===== config.mk =====
export PLATFORM = ihp-sg13g2
export DESIGN_NAME = sb_config_loader
export DESIGN_NICKNAME = d
export VERILOG_FILES = /design/src/rtl/sb_config_loader.sv
export SDC_FILE = /design/constraint.sdc
export NUM_CORES = 1
export LEC_CHECK = 0
export BUFFER_PORTS_ARGS = -buffer_cell sg13g2_buf_2
export CAP_MARGIN = 20
export CELL_PAD_IN_SITES_DETAIL_PLACEMENT = 0
export CELL_PAD_IN_SITES_GLOBAL_PLACEMENT = 1
export CORE_MARGIN = 24
export CORE_UTILIZATION = 47
export DETAILED_ROUTE_END_ITERATION = 8
export GPL_TIMING_DRIVEN = 0
export PLACE_DENSITY = 0.78
export SYNTH_ARGS = -nofsm -noshare
export SYNTH_HDL_FRONTEND = slang
export SYNTH_SLANG_ARGS = --single-unit

===== constraint.sdc =====
create_clock -name clock -period 1.2 [get_ports clock]
set_input_delay 0.18 -clock clock [delete_from_list [all_inputs] [get_ports clock]]
set_output_delay 0.18 -clock clock [all_outputs]
set_load 0.05 [all_outputs]

===== src/rtl/sb_config_loader.sv =====
// ---------------------------------------------------------------------------
// sb_config_loader
//
// Configuration writer for one switch box. Words arrive over a valid/ready
// stream, are assembled into a shadow register and the whole vector is
// committed to config_out in a single edge, so the switch box never sees a
// partially written configuration.
//
// Build option:
//   SB_CONFIG_PARITY_EN - adds the word_parity input (even parity over
//                         word_in). A word with bad parity aborts the load
//                         into the ERROR state and raises the sticky error
//                         flag. Without the macro the ERROR state does not
//                         exist and error is constant 0.
//
// Parameters:
//   CONFIG_WIDTH  width of the committed configuration vector
//   WORD_WIDTH    width of one stream word
//
// Ports:
//   clock         single clock, rising edge
//   reset         synchronous active-high reset
//   start         one-cycle request to begin / restart a load
//   word_in       stream data word
//   word_valid    word_in is valid
//   word_parity   even parity of word_in (parity build only)
//   word_ready    loader accepts a word this cycle (combinational)
//   config_out    committed configuration to switch box config_in
//   config_valid  config_out holds a completed load
//   busy          load in progress
//   done          one-cycle pulse after commit
//   error         sticky parity error (0 in the default build)
// ---------------------------------------------------------------------------
module sb_config_loader #(
  parameter int CONFIG_WIDTH = 112,
  parameter int WORD_WIDTH   = 8
) (
  input  logic                    clock,
  input  logic                    reset,
  input  logic                    start,
  input  logic [WORD_WIDTH-1:0]   word_in,
  input  logic                    word_valid,
`ifdef SB_CONFIG_PARITY_EN
  input  logic                    word_parity,
`endif
  output logic                    word_ready,
  output logic [CONFIG_WIDTH-1:0] config_out,
  output logic                    config_valid,
  output logic                    busy,
  output logic                    done,
  output logic                    error
);

  localparam int NUM_WORDS = (CONFIG_WIDTH + WORD_WIDTH - 1) / WORD_WIDTH;
  localparam int CNT_W     = $clog2(NUM_WORDS + 1);
  localparam int SHADOW_W  = NUM_WORDS * WORD_WIDTH;
  localparam logic [CNT_W-1:0] LAST_IDX = CNT_W'(NUM_WORDS - 1);

  typedef enum logic [1:0] {
    ST_IDLE  = 2'd0,
    ST_LOAD  = 2'd1
`ifdef SB_CONFIG_PARITY_EN
    ,
    ST_ERROR = 2'd2
`endif
  } state_t;

`ifdef SB_CONFIG_PARITY_EN
  // True when the word plus its parity bit has an even number of ones.
  function automatic logic parity_ok(input logic [WORD_WIDTH-1:0] w, input logic p);
    return ~(^{w, p});
  endfunction
`endif

  state_t                  state_r;
  state_t                  state_nxt_s;
  logic [CNT_W-1:0]        cnt_r;
  logic [SHADOW_W-1:0]     shadow_r;
  logic [SHADOW_W-1:0]     merged_s;
  logic [CONFIG_WIDTH-1:0] config_out_r;
  logic                    config_valid_r;
  logic                    busy_r;
  logic                    done_r;
  logic                    error_r;
  logic                    word_ready_s;
  logic                    hs_s;
  logic                    par_bad_s;
  logic                    commit_s;

  // State register.
  always_ff @(posedge clock) begin
    if (reset) begin
      state_r <= ST_IDLE;
    end else begin
      state_r <= state_nxt_s;
    end
  end

  // Next-state logic; start always wins over a word in the same cycle.
  always_comb begin
    state_nxt_s = state_r;
    case (state_r)
      ST_IDLE: begin
        if (start) begin
          state_nxt_s = ST_LOAD;
        end else begin
          state_nxt_s = ST_IDLE;
        end
      end
      ST_LOAD: begin
        if (start) begin
          state_nxt_s = ST_LOAD;
`ifdef SB_CONFIG_PARITY_EN
        end else if (par_bad_s) begin
          state_nxt_s = ST_ERROR;
`endif
        end else if (commit_s) begin
          state_nxt_s = ST_IDLE;
        end else begin
          state_nxt_s = ST_LOAD;
        end
      end
`ifdef SB_CONFIG_PARITY_EN
      ST_ERROR: begin
        if (start) begin
          state_nxt_s = ST_LOAD;
        end else begin
          state_nxt_s = ST_ERROR;
        end
      end
`endif
      default: begin
        state_nxt_s = ST_IDLE;
      end
    endcase
  end

  // Output / control decode: ready, handshake, parity check, commit detect.
  always_comb begin
    word_ready_s = 1'b0;
    hs_s         = 1'b0;
    par_bad_s    = 1'b0;
    commit_s     = 1'b0;
    if (state_r == ST_LOAD) begin
      word_ready_s = ~start;
    end else begin
      word_ready_s = 1'b0;
    end
    hs_s = word_valid & word_ready_s;
`ifdef SB_CONFIG_PARITY_EN
    par_bad_s = hs_s & ~parity_ok(word_in, word_parity);
`else
    par_bad_s = 1'b0;
`endif
    commit_s = hs_s & ~par_bad_s & (cnt_r == LAST_IDX);
  end

  // Shadow with the current word dropped into its slot; constant slices keep
  // the insert a plain mux per word position.
  always_comb begin
    merged_s = shadow_r;
    for (int k = 0; k < NUM_WORDS; k++) begin
      if (cnt_r == CNT_W'(k)) begin
        merged_s[k*WORD_WIDTH +: WORD_WIDTH] = word_in;
      end else begin
        merged_s[k*WORD_WIDTH +: WORD_WIDTH] = shadow_r[k*WORD_WIDTH +: WORD_WIDTH];
      end
    end
  end

  // Datapath and registered outputs. config_out only moves on commit; bits of
  // the last word above CONFIG_WIDTH are dropped by the slice.
  always_ff @(posedge clock) begin
    if (reset) begin
      cnt_r          <= {CNT_W{1'b0}};
      shadow_r       <= {SHADOW_W{1'b0}};
      config_out_r   <= {CONFIG_WIDTH{1'b0}};
      config_valid_r <= 1'b0;
      busy_r         <= 1'b0;
      done_r         <= 1'b0;
      error_r        <= 1'b0;
    end else begin
      done_r <= 1'b0;
      busy_r <= (state_nxt_s == ST_LOAD);
      if (start) begin
        // error is already 0 while loading, so clearing on every start is safe
        cnt_r    <= {CNT_W{1'b0}};
        shadow_r <= {SHADOW_W{1'b0}};
        error_r  <= 1'b0;
      end else if (par_bad_s) begin
        cnt_r    <= {CNT_W{1'b0}};
        shadow_r <= {SHADOW_W{1'b0}};
        error_r  <= 1'b1;
      end else if (commit_s) begin
        config_out_r   <= merged_s[CONFIG_WIDTH-1:0];
        config_valid_r <= 1'b1;
        done_r         <= 1'b1;
        cnt_r          <= {CNT_W{1'b0}};
        shadow_r       <= {SHADOW_W{1'b0}};
      end else if (hs_s) begin
        shadow_r <= merged_s;
        cnt_r    <= cnt_r + CNT_W'(1);
      end else begin
        cnt_r    <= cnt_r;
        shadow_r <= shadow_r;
      end
    end
  end

  assign word_ready   = word_ready_s;
  assign config_out   = config_out_r;
  assign config_valid = config_valid_r;
  assign busy         = busy_r;
  assign done         = done_r;
`ifdef SB_CONFIG_PARITY_EN
  assign error        = error_r;
`else
  // error_r never sets without the parity check; the port is a constant 0
  assign error        = 1'b0 & error_r;
`endif

endmodule

# [Yosys cells after proc, flatten, opt, wreduce, memory -nomap -nowiden]
# Cells that the tools add are included.
[word_totals] ff_bits=233 output_inout_bits=117
[classes] n_reduce_logical=5 n_mux=20 n_eq_ne=15 bitwise_logic=3 add_sub_neg=1
[op_table] operator="8-bit two-way mux" count=14
[op_table] operator="4-bit equality test (second input constant)" count=6
[op_table] operator="4-bit by 3-bit equality test with 1-bit output (second input constant)" count=4
[op_table] operator="4-bit by 2-bit equality test with 1-bit output (second input constant)" count=2
[op_table] operator="1-bit two-way mux" count=5
[op_table] operator="4-bit by 1-bit adder with 4-bit output (second input constant)" count=1
[op_table] operator="2-bit by 1-bit equality test with 1-bit output (second input constant)" count=2
[op_table] operator="4-bit by 1-bit equality test with 1-bit output (second input constant)" count=1
[op_table] operator="4-bit logical NOT" count=1
[op_table] operator="2-bit one-hot mux with 2 select lines" count=1
[op_table] operator="3-bit OR reduction" count=1
[op_table] operator="1-bit AND" count=2
[op_table] operator="2-bit logical NOT" count=1
[op_table] operator="2-bit AND reduction" count=1
[op_table] operator="2-bit OR reduction" count=1
[op_table] operator="1-bit inverter" count=1

# [Depth between registers and ports, before layout]
# Gate-level depths: netlist of the first run.
[depth] depth_word=8 mapped_depth=9 mapped_depth_nobuf=4

# [Worst setup path before layout of the first run]
# Ideal clock, no wire load.
[synth_path] path_kind="register to register" start="register, netlist name busy" end="register config_out_r[109], in the netlist config_out[109]" arrival_time_ns=1.127 path_buffers=5 setup_time_ns=0.126 path_slack_ns=-0.053 path_stages_with_launch=10 t_required_ns=1.074 path_cell_list="dfrbpq_1 > buf_8 > nand3b_1 > buf_4 > or3_1 > buf_2 > buf_8 > buf_4 > nand2_1 > a21oi_1"
[synth_lines] element="end signal: assignment" line_no="177" rtl="config_out_r <= {CONFIG_WIDTH{1'b0}};"
[synth_lines] element="end signal: assignment" line_no="195" rtl="config_out_r <= merged_s[CONFIG_WIDTH-1:0];"
[synth_lines] element="end: declaration" line_no="80" rtl="logic [CONFIG_WIDTH-1:0] config_out_r;"

==> results of run 1 <==
-- per-stage QoR --
stage / utilization [%] / setup slack (ns) / setup TNS, ns / hold slack [ns]
after global placement: 54.87 / -0.1663 / -6.804 / 0.2710
final: 66.06 / -0.09421 / -4.401 / 0.1124
after CTS: 62.67 / -0.08804 / -3.043 / 0.08613
after floorplan: - / 0.04438 / 0 / 0.2617
after global routing: 66.06 / -0.1654 / -12.48 / 0.1098
after detailed placement: 56.58 / -0.6547 / -77.23 / 0.2766
-- flip-flops by register name, indices dropped and copies added (netlist names) --
name,cells
shadow_r,104
config_out,112
done,1
cnt_r,4
busy,1
config_valid,1
-- path summary, 6_finish.rpt --
kind,start,to,slack [ns]
worst max-delay path,busy$_SDFF_PP0_,config_out[67]$_SDFFE_PP0P_,-0.09
worst min-delay path,start,busy$_SDFF_PP0_,0.11
worst max register to register,busy$_SDFF_PP0_,config_out[67]$_SDFFE_PP0P_,-0.09
worst min register to register,shadow_r[95]$_SDFFE_PP0P_,shadow_r[95]$_SDFFE_PP0P_,0.28
-- power by group --
part,internal [W],switching [W],total [W]
Combinational,0.000139,0.000388,0.000527
Sequential,0.0101,0.00000491,0.0101
Clock,0.00368,0.00216,0.00584
-- worst max-delay path, cell delays in order, from the launching register on --
cell and delay [ns]:
dfrbpq_2 0.21, nand3b_1 0.13, buf_8 0.11, buf_2 0.08, or3_2 0.21, buf_8 0.10
buf_16 0.07, buf_16 0.07, buf_16 0.08, nand2_2 0.03, a21oi_1 0.06
-- cells by family (layout without fill, tap and decap cells) --
kind of cell | Yosys count | after routing
muxes | 13 | 13
AOI/OAI and AO/OA | 339 | 339
buffers and inverters | 140 | 431
and+or+nand+nor | 439 | 439
other | 2 | 224
xor gates and xnor gates | 5 | 5
DFF | 223 | 223
-- area by class of cell --
| type | instances | area, um2 |
|---|---|---|
| Clock inverter | 1 | 5.443 |
| Sequential cell | 223 | 10930 |
| Clock buffer | 33 | 1388 |
| Tie cell | 224 | 1626 |
| Multi-Input combinational cell | 796 | 7680 |
| Inverter | 5 | 30.84 |
| Buffer | 128 | 1998 |
| Timing Repair Buffer | 264 | 3527 |
| Fill cell | 2019 | 13970 |
-- cell usage after synthesis --
cell type  instances  share of area, %
a21o_1            52               3.3
a21oi_1          128               5.8
a221oi_1           1             0.073
a22oi_1            8              0.44
and2_1            15              0.68
and4_1             4              0.29
buf_1             52               1.9
buf_16             2              0.46
buf_2             39               1.8
buf_4             28               2.0
buf_8             14               1.7
dfrbpq_1         223                55
inv_1              5              0.14
mux2_1            13               1.2
nand2_1          199               7.3
nand2_2            8              0.44
nand2b_1          10              0.46
nand3_1           95               4.3
nand3b_1          14              0.89
nand4_1           43               2.4
nor2_1            25              0.91
nor2_2             2              0.11
nor2b_1           13              0.59
nor3_1             3              0.14
nor3_2             2              0.16
nor4_1             1             0.055
nor4_2             1              0.11
o21ai_1          150               6.8
or2_1              2             0.091
or3_1              1             0.064
or4_1              1             0.073
tiehi              1             0.036
tielo              1             0.036
xnor2_1            3              0.22
xor2_1             2              0.15
-- repair_timing --
item | CTS | global route
setup endpoints to repair | 208 | 202
resized for setup | 190 | 160
setup buffers | 25 | 25
pin swaps | 23 | 62
-- layer usage --
layer	global-route usage [%]	routed length (um)	vias to the layer above	share of wire, %
Metal5	0	0	-	0
Metal4	0.1338	2409	0	4.5
Metal3	16.89	23510	304	44
Metal2	26.22	27600	4740	52
Metal1	-	-	5024	-
==> reports/qor.txt, run 1 <==
Outcome -> finished, violations left
Failing checks -> setup timing
Main combinational cell family by area after synthesis -> simple AND/OR/NAND/NOR gates
Worst-margin pin slew -> 0.3848 ns
Clk_skew -> 0.009118 ns
First-pass GRT wire length -> 77080 um
Ys Warns -> 1
Worst Path Max Fanout -> 8
WHS Path Cells -> 3
Post-Syn Instances -> 1161
Die span in y -> 253.8 um
Area growth, synth to finish -> 36.62%
Die span in x -> 253.8 um
Share of cells above drive strength 1 -> 25.93%
GR Overflow Total -> 0
Post-layout min period -> 1.294 ns
Num tapcells -> 0
Pins over their fanout limit -> 0
Critical path launch point type -> flop
Worst slew margin -> 84.65%
Iteration-0 DRC Markers -> 609
DP Cell Count -> 1598
Setup violations, final -> 91
Crit path setup slack, layout -> -0.09421 ns
XOR/XNOR share of the synthesized area -> 0.3647%
Drc violations -> 0
Commonest non-fill, non-tap cells in the layout -> 223 x tiehi, 219 x dfrbpq_1, 169 x buf_2
Synth Area per Inst -> 17.14 um2
Core footprint -> 41160 um2
Most common cell after layout, fill and taps aside -> tiehi
Vias in the first global route -> 10080
Synth Cell Area -> 19900 um2
I/O pins -> 129
Compound-Gate Fraction of Synth Area -> 16.50%
Worst-path clk slew -> 0.03 ns
Initial Utilization -> 48.35%
Mux share of post-synthesis cell area -> 1.185%
Tcrit/Tclk final -> 107.9%
CTS Sinks -> 223
VDD IR max -> 10.97 mV
Placed instance area -> 23290 um2
IO Port Bufs -> 118
Largest net degree at the start of global routing -> 9
Final hold violations -> 0
Seq cells post-synth -> 223
TritonCTS clock tree -> built
Pwr dens -> 604.9 nW/um2
Clk buf depth -> 3
Max-slew violation count -> 0
Fin nets -> 1687
Number of iterations in the first detailed-routing pass -> 4
Hold-fix buffers, CTS -> 0
Root buf cell -> buf_8
Worst skew pair latency -> 0.31 ns
Tightest Hold Check Type -> in -> reg
Leak -> 1082 nW
Final WL -> 53530 um
Critical path type -> reg -> reg
Worst path required time -> 1.38 ns
Via density per instance -> 6.014
Arrival time at the worst endpoint -> 1.47 ns
Post-detail-place hpwl -> 40560 um
Fmax -> 772.7 MHz
Avg WL per Cell -> 31.97 um
RSZ-0062 raised after global routing -> true
Die Area -> 64400 um2
Total power -> 0.01644 W
Gr usage total -> 10.57%
Reg2Reg Depth -> 10
Simple-gate share of the synthesized area -> 19.01%
CTS Buf Count -> 33
Cell variety after synth -> 35
Sequential-to-total area share from yosys stat -> 54.90%
Routability cong. -> 0.5158
ANT cells -> 0
Final Instance Area -> 27190 um2
Htree depth -> 2
Max-cap violations -> 0
Fin cells -> 1674
Number of nets still failing antenna checks after routing -> 0
Crit end category -> flop
Initial antenna violation count -> 0
Vias -> 10070
Core Rows -> 53
Note: power is estimated with default switching activity, not from simulation.
==> run 2: changes to the inputs <==
Settings changed: PLACE_DENSITY 0.78 to 0.87.
Clock period 1.2 ns to 1.4 ns, I/O delays scaled along.
==> run 2 against run 1 <==
  * The run now ends clean
  * Utilization shrank 5.2 points
  * Non-clock buffer count shrank 27
  * Total power shrank 15%
  * Via count shrank 2.4%
==> reports/qor.txt, run 2 (synthesis gave the netlist of run 1 again) <==
Outcome -> complete, no violations
Drc violations -> 0 (unchanged)
WHS Path Cells -> 3 (unchanged)
Pwr dens -> 560.4 nW/um2 (-7.4%)
Max incr delay on CP -> 0.22 ns (about the same)
CTS Buf Count -> 33 (unchanged)
Die Area -> 64400 um2 (unchanged)
Family with the most delay on the worst path -> buffers and inverters
Core Rows -> 53 (unchanged)
Tightest Hold Check Type -> in -> reg
Share of cells above drive strength 1 -> 18.52% (-7.4 points)
Routability cong. -> 0.5128 (-0.58%)
Pins over their fanout limit -> 0 (unchanged)
WP buf/inv -> 6 (unchanged)
Crit end category -> flop
GR Overflow Total -> 0 (unchanged)
Fin nets -> 1660 (-1.6%)
Max-cap violations -> 0 (unchanged)
Reg-to-Reg Start -> cnt_r[1]$_SDFFE_PP0P_
HP Start -> start
Fmax -> 743.7 MHz (-3.8%)
DR WL Metal3 -> 22840 um (-2.9%)
Max-slew violation count -> 0 (unchanged)
Clk_skew -> 0.006278 ns (-0.002840 ns)
Vias -> 9829 (-2.4%)
Final WL -> 50750 um (-5.2%)
Tcrit/Tclk final -> 96.05% (-12 points)
Finished Core Util -> 60.85% (-5.2 points)
Metal2 wire length -> 25240 um (-8.6%)
I/O pins -> 129 (unchanged)
First-pass GRT wire length -> 74150 um (-3.8%)
Worst-path cell chain -> buf_4 -> buf_2 -> inv_1 -> nand3_1 -> buf_2 -> buf_2 -> buf_2 -> nand4_1 -> nand3_1
Clk buf depth -> 3 (unchanged)
ANT cells -> 0 (unchanged)
Via density per instance -> 5.968 (-0.77%)
Avg WL per Cell -> 30.81 um (-3.6%)
Num tapcells -> 0 (unchanged)
Arrival time at the worst endpoint -> 1.53 ns (+0.06 ns)
Initial Utilization -> 48.35% (unchanged)
Worst-path clk slew -> 0.03 ns (about the same)
Worst-margin pin slew -> 0.4934 ns (+0.1085 ns)
Critical path type -> reg -> reg
Vias in the first global route -> 9829 (-2.4%)
Worst skew pair latency -> 0.31 ns (about the same)
Area growth, synth to finish -> 25.85%
Final hold violations -> 0 (unchanged)
Critical path launch point type -> flop
Wire length on Metal4 -> 2631 um (+9.2%)
Largest net degree at the start of global routing -> 9 (unchanged)
IO Port Bufs -> 118 (unchanged)
Gr usage total -> 10.16% (-0.41 points)
Fin Setup TNS -> 0 ns (+4.401 ns)
Most common cell after layout, fill and taps aside -> tiehi
CTS Sinks -> 223 (unchanged)
Iteration-0 DRC Markers -> 561 (-7.9%)
Setup violations, final -> 0 (-100%)
Worst path required time -> 1.59 ns (+0.21 ns)
Leak -> 1146 nW (+5.9%)
Crit-path most repeated cell -> buf_2
Die span in x -> 253.8 um (unchanged)
Core footprint -> 41160 um2 (unchanged)
Number of iterations in the first detailed-routing pass -> 4 (unchanged)
TritonCTS clock tree -> built
Commonest non-fill, non-tap cells in the layout -> 223 x tiehi, 220 x dfrbpq_1, 198 x nand2_1
VDD IR max -> 12.98 mV (+18%)
Setup slack, reg-to-reg -> 0.06 ns (+0.15 ns)
Reg2Reg Depth -> 9 (-1)
WHS Endpoint -> busy$_SDFF_PP0_
Post-layout min period -> 1.345 ns (+0.05046 ns)
Worst slew margin -> 80.32% (-4.3 points)
Critical path's slowest cell -> dfrbpq_2
Post-detail-place hpwl -> 39440 um (-2.8%)
Root buf cell -> buf_8
Initial antenna violation count -> 0 (unchanged)
Worst Path Max Fanout -> 8 (unchanged)
R2R Path End -> shadow_r[28]$_SDFFE_PP0P_
Htree depth -> 2 (unchanged)
Max reg flops -> 112 (unchanged)
Die span in y -> 253.8 um (unchanged)
Hold-fix buffers, CTS -> 0 (unchanged)
Number of nets still failing antenna checks after routing -> 0 (unchanged)
==> run 2: cell count changes in the layout (fill, tap and decap cells not counted), moves of 4 or more <==
cell,before,now
nor2_1,20,24
buf_2,169,192
a21oi_1,104,126
nand2_2,44,9
nand2_1,163,198
buf_1,83,114
buf_8,73,22
a21oi_2,24,2
buf_16,52,31
buf_4,48,39
nor2_2,7,3
==> run 2: worst max path at each step <==
| stage | start | end | slack, ns | depth (start not counted) |
|---|---|---|---|---|
| final | cnt_r[1]$_SDFFE_PP0P_ | shadow_r[28]$_SDFFE_PP0P_ | 0.06 | 9 |
| after global routing | busy$_SDFF_PP0_ | config_out[105]$_SDFFE_PP0P_ | -0.007 | 11 |
| after CTS | busy$_SDFF_PP0_ | config_out[109]$_SDFFE_PP0P_ | 0.002 | 11 |
| after detailed placement | word_valid | config_out[109]$_SDFFE_PP0P_ | -0.49 | 11 |
| after global placement | word_in[1] | config_out[57]$_SDFFE_PP0P_ | 0.06 | 4 |
| after floorplan | busy$_SDFF_PP0_ | config_out[109]$_SDFFE_PP0P_ | 0.15 | 9 |
==> run 2: repair_timing <==
item / in CTS / in global routing
pin swaps: 1 / 8
cloned: 0 / 0
resized for setup: 32 / 42
setup endpoints to repair: 143 / 141
setup buffers: 8 / 7
==> run 2: metal layers <==
metal	share of wire, %	up-vias	track usage, %
Metal1	-	4935	-
Metal2	50	4560	24.56
Metal3	45	328	16.32
Metal4	5.2	6	0.6688
Metal5	0.085	-	0
==> run 2: tightest hold or removal path, stage by stage <==
cell and delay, ns:
buf_4 0.08, o21ai_1 0.09, nor2_1 0.03
==> run 2: power breakdown <==
part	total (W)	switching, W	internal (W)
Clock	0.00499	0.00184	0.00315
Combinational	0.000400	0.000311	0.0000888
Sequential	0.00864	0.00000333	0.00864
==> run 2: cell type report <==
type / count / area, um2
Sequential cell: 223 / 10930
Timing Repair Buffer: 230 / 2107
Buffer: 135 / 1566
Tie cell: 224 / 1626
Clock buffer: 33 / 1388
Fill cell: 2208 / 16110
Multi-Input combinational cell: 796 / 7394
Clock inverter: 1 / 5.443
Inverter: 5 / 29.03
==> run 2: per-stage QoR <==
step	total power [W]	area, um2	hold slack [ns]	worst slack (ns)	instances
2_1_floorplan	0.008938	21510	0.2617	0.1474	1383
3_3_place_gp	0.009051	22580	0.2725	0.05551	1501
3_5_place_dp	0.009097	23290	0.2788	-0.4931	1598
4_1_cts	0.01404	24840	0.1131	0.002202	1640
5_1_grt	0.01431	25040	0.1444	-0.007146	1647
6_report	0.01403	25040	0.1423	0.05532	1647
==> run 3: changes to the inputs <==
Settings changed: MAX_ROUTING_LAYER set to Metal4, SETUP_SLACK_MARGIN set to 0.2.
==> run 3 against run 2 <==
  * First-iteration DRC count increased by 4.1%
  * Hold slack about the same
  * Critical path depth is 3 higher
  * Total power rose by 1.1%
  * Non-clock buffer count grew 51
  * Via count up 4.9%
  * Combinational power is 28% higher
  * Sequential cell count did not move
==> reports/qor.txt, run 3 (synthesis gave the netlist of run 1 again) <==
Number of iterations in the first detailed-routing pass -> 4 (unchanged)
Num tapcells -> 0 (unchanged)
Root buf cell -> buf_8
First-pass GRT wire length -> 77140 um (+4.0%)
Clk_skew -> 0.01077 ns (+0.004496 ns)
DR WL Metal3 -> 23800 um (+4.2%)
TritonCTS clock tree -> built
Pins over their fanout limit -> 0 (unchanged)
Family with the most delay on the worst path -> buffers and inverters
Die span in x -> 253.8 um (unchanged)
Pwr dens -> 506.7 nW/um2 (-9.6%)
Arrival time at the worst endpoint -> 1.52 ns (about the same)
Core Rows -> 53 (unchanged)
Die span in y -> 253.8 um (unchanged)
Final WL -> 54330 um (+7.1%)
Max-cap violations -> 0 (unchanged)
Initial antenna violation count -> 0 (unchanged)
Die Area -> 64400 um2 (unchanged)
Core footprint -> 41160 um2 (unchanged)
Fmax -> 752.4 MHz (+1.2%)
Htree depth -> 2 (unchanged)
Tightest Hold Check Type -> in -> reg
Via density per instance -> 6.070 (+1.7%)
Iteration-0 DRC Markers -> 584 (+4.1%)
Max reg flops -> 112 (unchanged)
Worst-path clk slew -> 0.03 ns (about the same)
Outcome -> complete, no violations
Fill count -> 1938 (-12%)
Share of cells above drive strength 1 -> 28.98% (+10 points)
Avg WL per Cell -> 32.00 um (+3.8%)
Tcrit/Tclk final -> 94.94% (-1.1 points)
Top layer in use -> Metal4
RSZ-0062 raised after global routing -> true
Worst skew pair latency -> 0.32 ns (about the same)
Commonest non-fill, non-tap cells in the layout -> 223 x tiehi, 218 x dfrbpq_1, 167 x buf_2
CTS Sinks -> 223 (unchanged)
Gr usage total -> 14.50% (+4.3 points)
Worst-path cell chain -> buf_8 -> buf_1 -> buf_8 -> and2_1 -> buf_8 -> nor2_1 -> buf_2 -> buf_2 -> buf_8 -> buf_8 -> nand2_1 -> nand3_1
Routability cong. -> 0.6359 (+24%)
Critical path type -> reg -> reg
Worst Path Max Fanout -> 8 (unchanged)
Critical path launch point type -> flop
Reg-to-Reg Start -> busy$_SDFF_PP0_
Post-detail-place hpwl -> 39970 um (+1.4%)
Worst Setup SP -> busy$_SDFF_PP0_
ANT cells -> 0 (unchanged)
Hold-fix buffers, CTS -> 0 (unchanged)
CTS Buf Count -> 33 (unchanged)
Setup violations, final -> 0 (unchanged)
Final hold slack -> 0.1425 ns (+0.0001970 ns)
HP Start -> start
Worst path required time -> 1.59 ns (about the same)
Number of nets still failing antenna checks after routing -> 0 (unchanged)
Finished Core Util -> 68.02% (+7.2 points)
WP buf/inv -> 8 (+2)
Fin nets -> 1711 (+3.1%)
Initial Utilization -> 48.35% (unchanged)
Largest net degree at the start of global routing -> 9 (unchanged)
Crit end category -> flop
Critical path's slowest cell -> dfrbpq_2
Worst-margin pin slew -> 0.4343 ns (-0.05909 ns)
Vias -> 10310 (+4.9%)
VDD IR max -> 12.69 mV (-2.3%)
Most common cell after layout, fill and taps aside -> tiehi
Crit-path most repeated cell -> buf_8
Wire length on Metal4 -> 3601 um (+37%)
Metal2 wire length -> 26930 um (+6.7%)
Drc violations -> 0 (unchanged)
Worst slew margin -> 82.68% (+2.4 points)
IO Port Bufs -> 118 (unchanged)
Placed instance area -> 23290 um2 (about the same)
I/O pins -> 129 (unchanged)
Area growth, synth to finish -> 40.68%
GR Overflow Total -> 0 (unchanged)
Max-slew violation count -> 0 (unchanged)
Final Instance Area -> 28000 um2 (+12%)
Final hold violations -> 0 (unchanged)
Post-layout min period -> 1.329 ns (-0.01551 ns)
Max incr delay on CP -> 0.19 ns (-0.03 ns)
Leak -> 1059 nW (-7.6%)
Clk buf depth -> 3 (unchanged)
Vias in the first global route -> 10320 (+5.0%)
run 3: cell types whose count changed in the layout (fill, tap and decap cells not counted), moves of 25 or more:
| cell | previous run | this run |
|---|---|---|
| a21oi_1 | 126 | 68 |
| a21oi_2 | 2 | 60 |
| buf_8 | 22 | 72 |
| nand2_1 | 198 | 152 |
| nand2_2 | 9 | 55 |
| buf_16 | 31 | 62 |
| buf_2 | 192 | 167 |
run 3: path summary, 6_finish.rpt:
path	end	slack (ns)	cells after the start
worst max-delay path	shadow_r[28]$_SDFFE_PP0P_	0.07	12
worst min-delay path	busy$_SDFF_PP0_	0.14	3
worst max register to register	shadow_r[28]$_SDFFE_PP0P_	0.07	12
worst min register to register	shadow_r[56]$_SDFFE_PP0P_	0.29	2
run 3: per-stage QoR:
step	power [W]	TNS (ns)	instances	setup slack, ns
floorplan	0.008939	0	1383	0.2444
global placement	0.009052	0	1501	0.05257
detailed placement	0.009099	-48.16	1598	-0.4973
CTS	0.01408	0	1663	0.1022
global route	0.01444	-0.05592	1698	-0.01281
finish	0.01419	0	1698	0.07083
run 3: area by class of cell:
type                       instances  area (um2)  area share (%)
multi-input combinational        796        7916           28.28
clock inverter                     1       5.443         0.01944
buffer                           135        2266           8.095
timing repair buffer             281        3830           13.68
clock buffer                      33        1388           4.958
tie                              224        1626           5.807
inverter                           5       30.84          0.1102
sequential                       223       10930           39.05
run 3: layer usage:
metal | track usage (%) | vias to the layer above
Metal2 | 24.94 | 4836
Metal1 | - | 5066
Metal5 | - | -
Metal4 | 0.9363 | 0
Metal3 | 16.94 | 405
run 3: repair_timing:
item / 4_1_cts / 5_1_grt
setup buffers: 31 / 35
pin swaps: 50 / 71
gates cloned: 0 / 0
setup endpoints to repair: 207 / 212
gates resized for setup: 243 / 189
run 3: report_power, final:
part | switching [W] | internal [W]
combinational | 0.000350 | 0.000161
clock | 0.00188 | 0.00315
sequential | 0.00000374 | 0.00864
total | 0.00223 | 0.0120
run 3: tightest hold or removal path, cell delays in order:
cell,delay (ns)
buf_4,0.08
o21ai_1,0.09
nor2_1,0.03
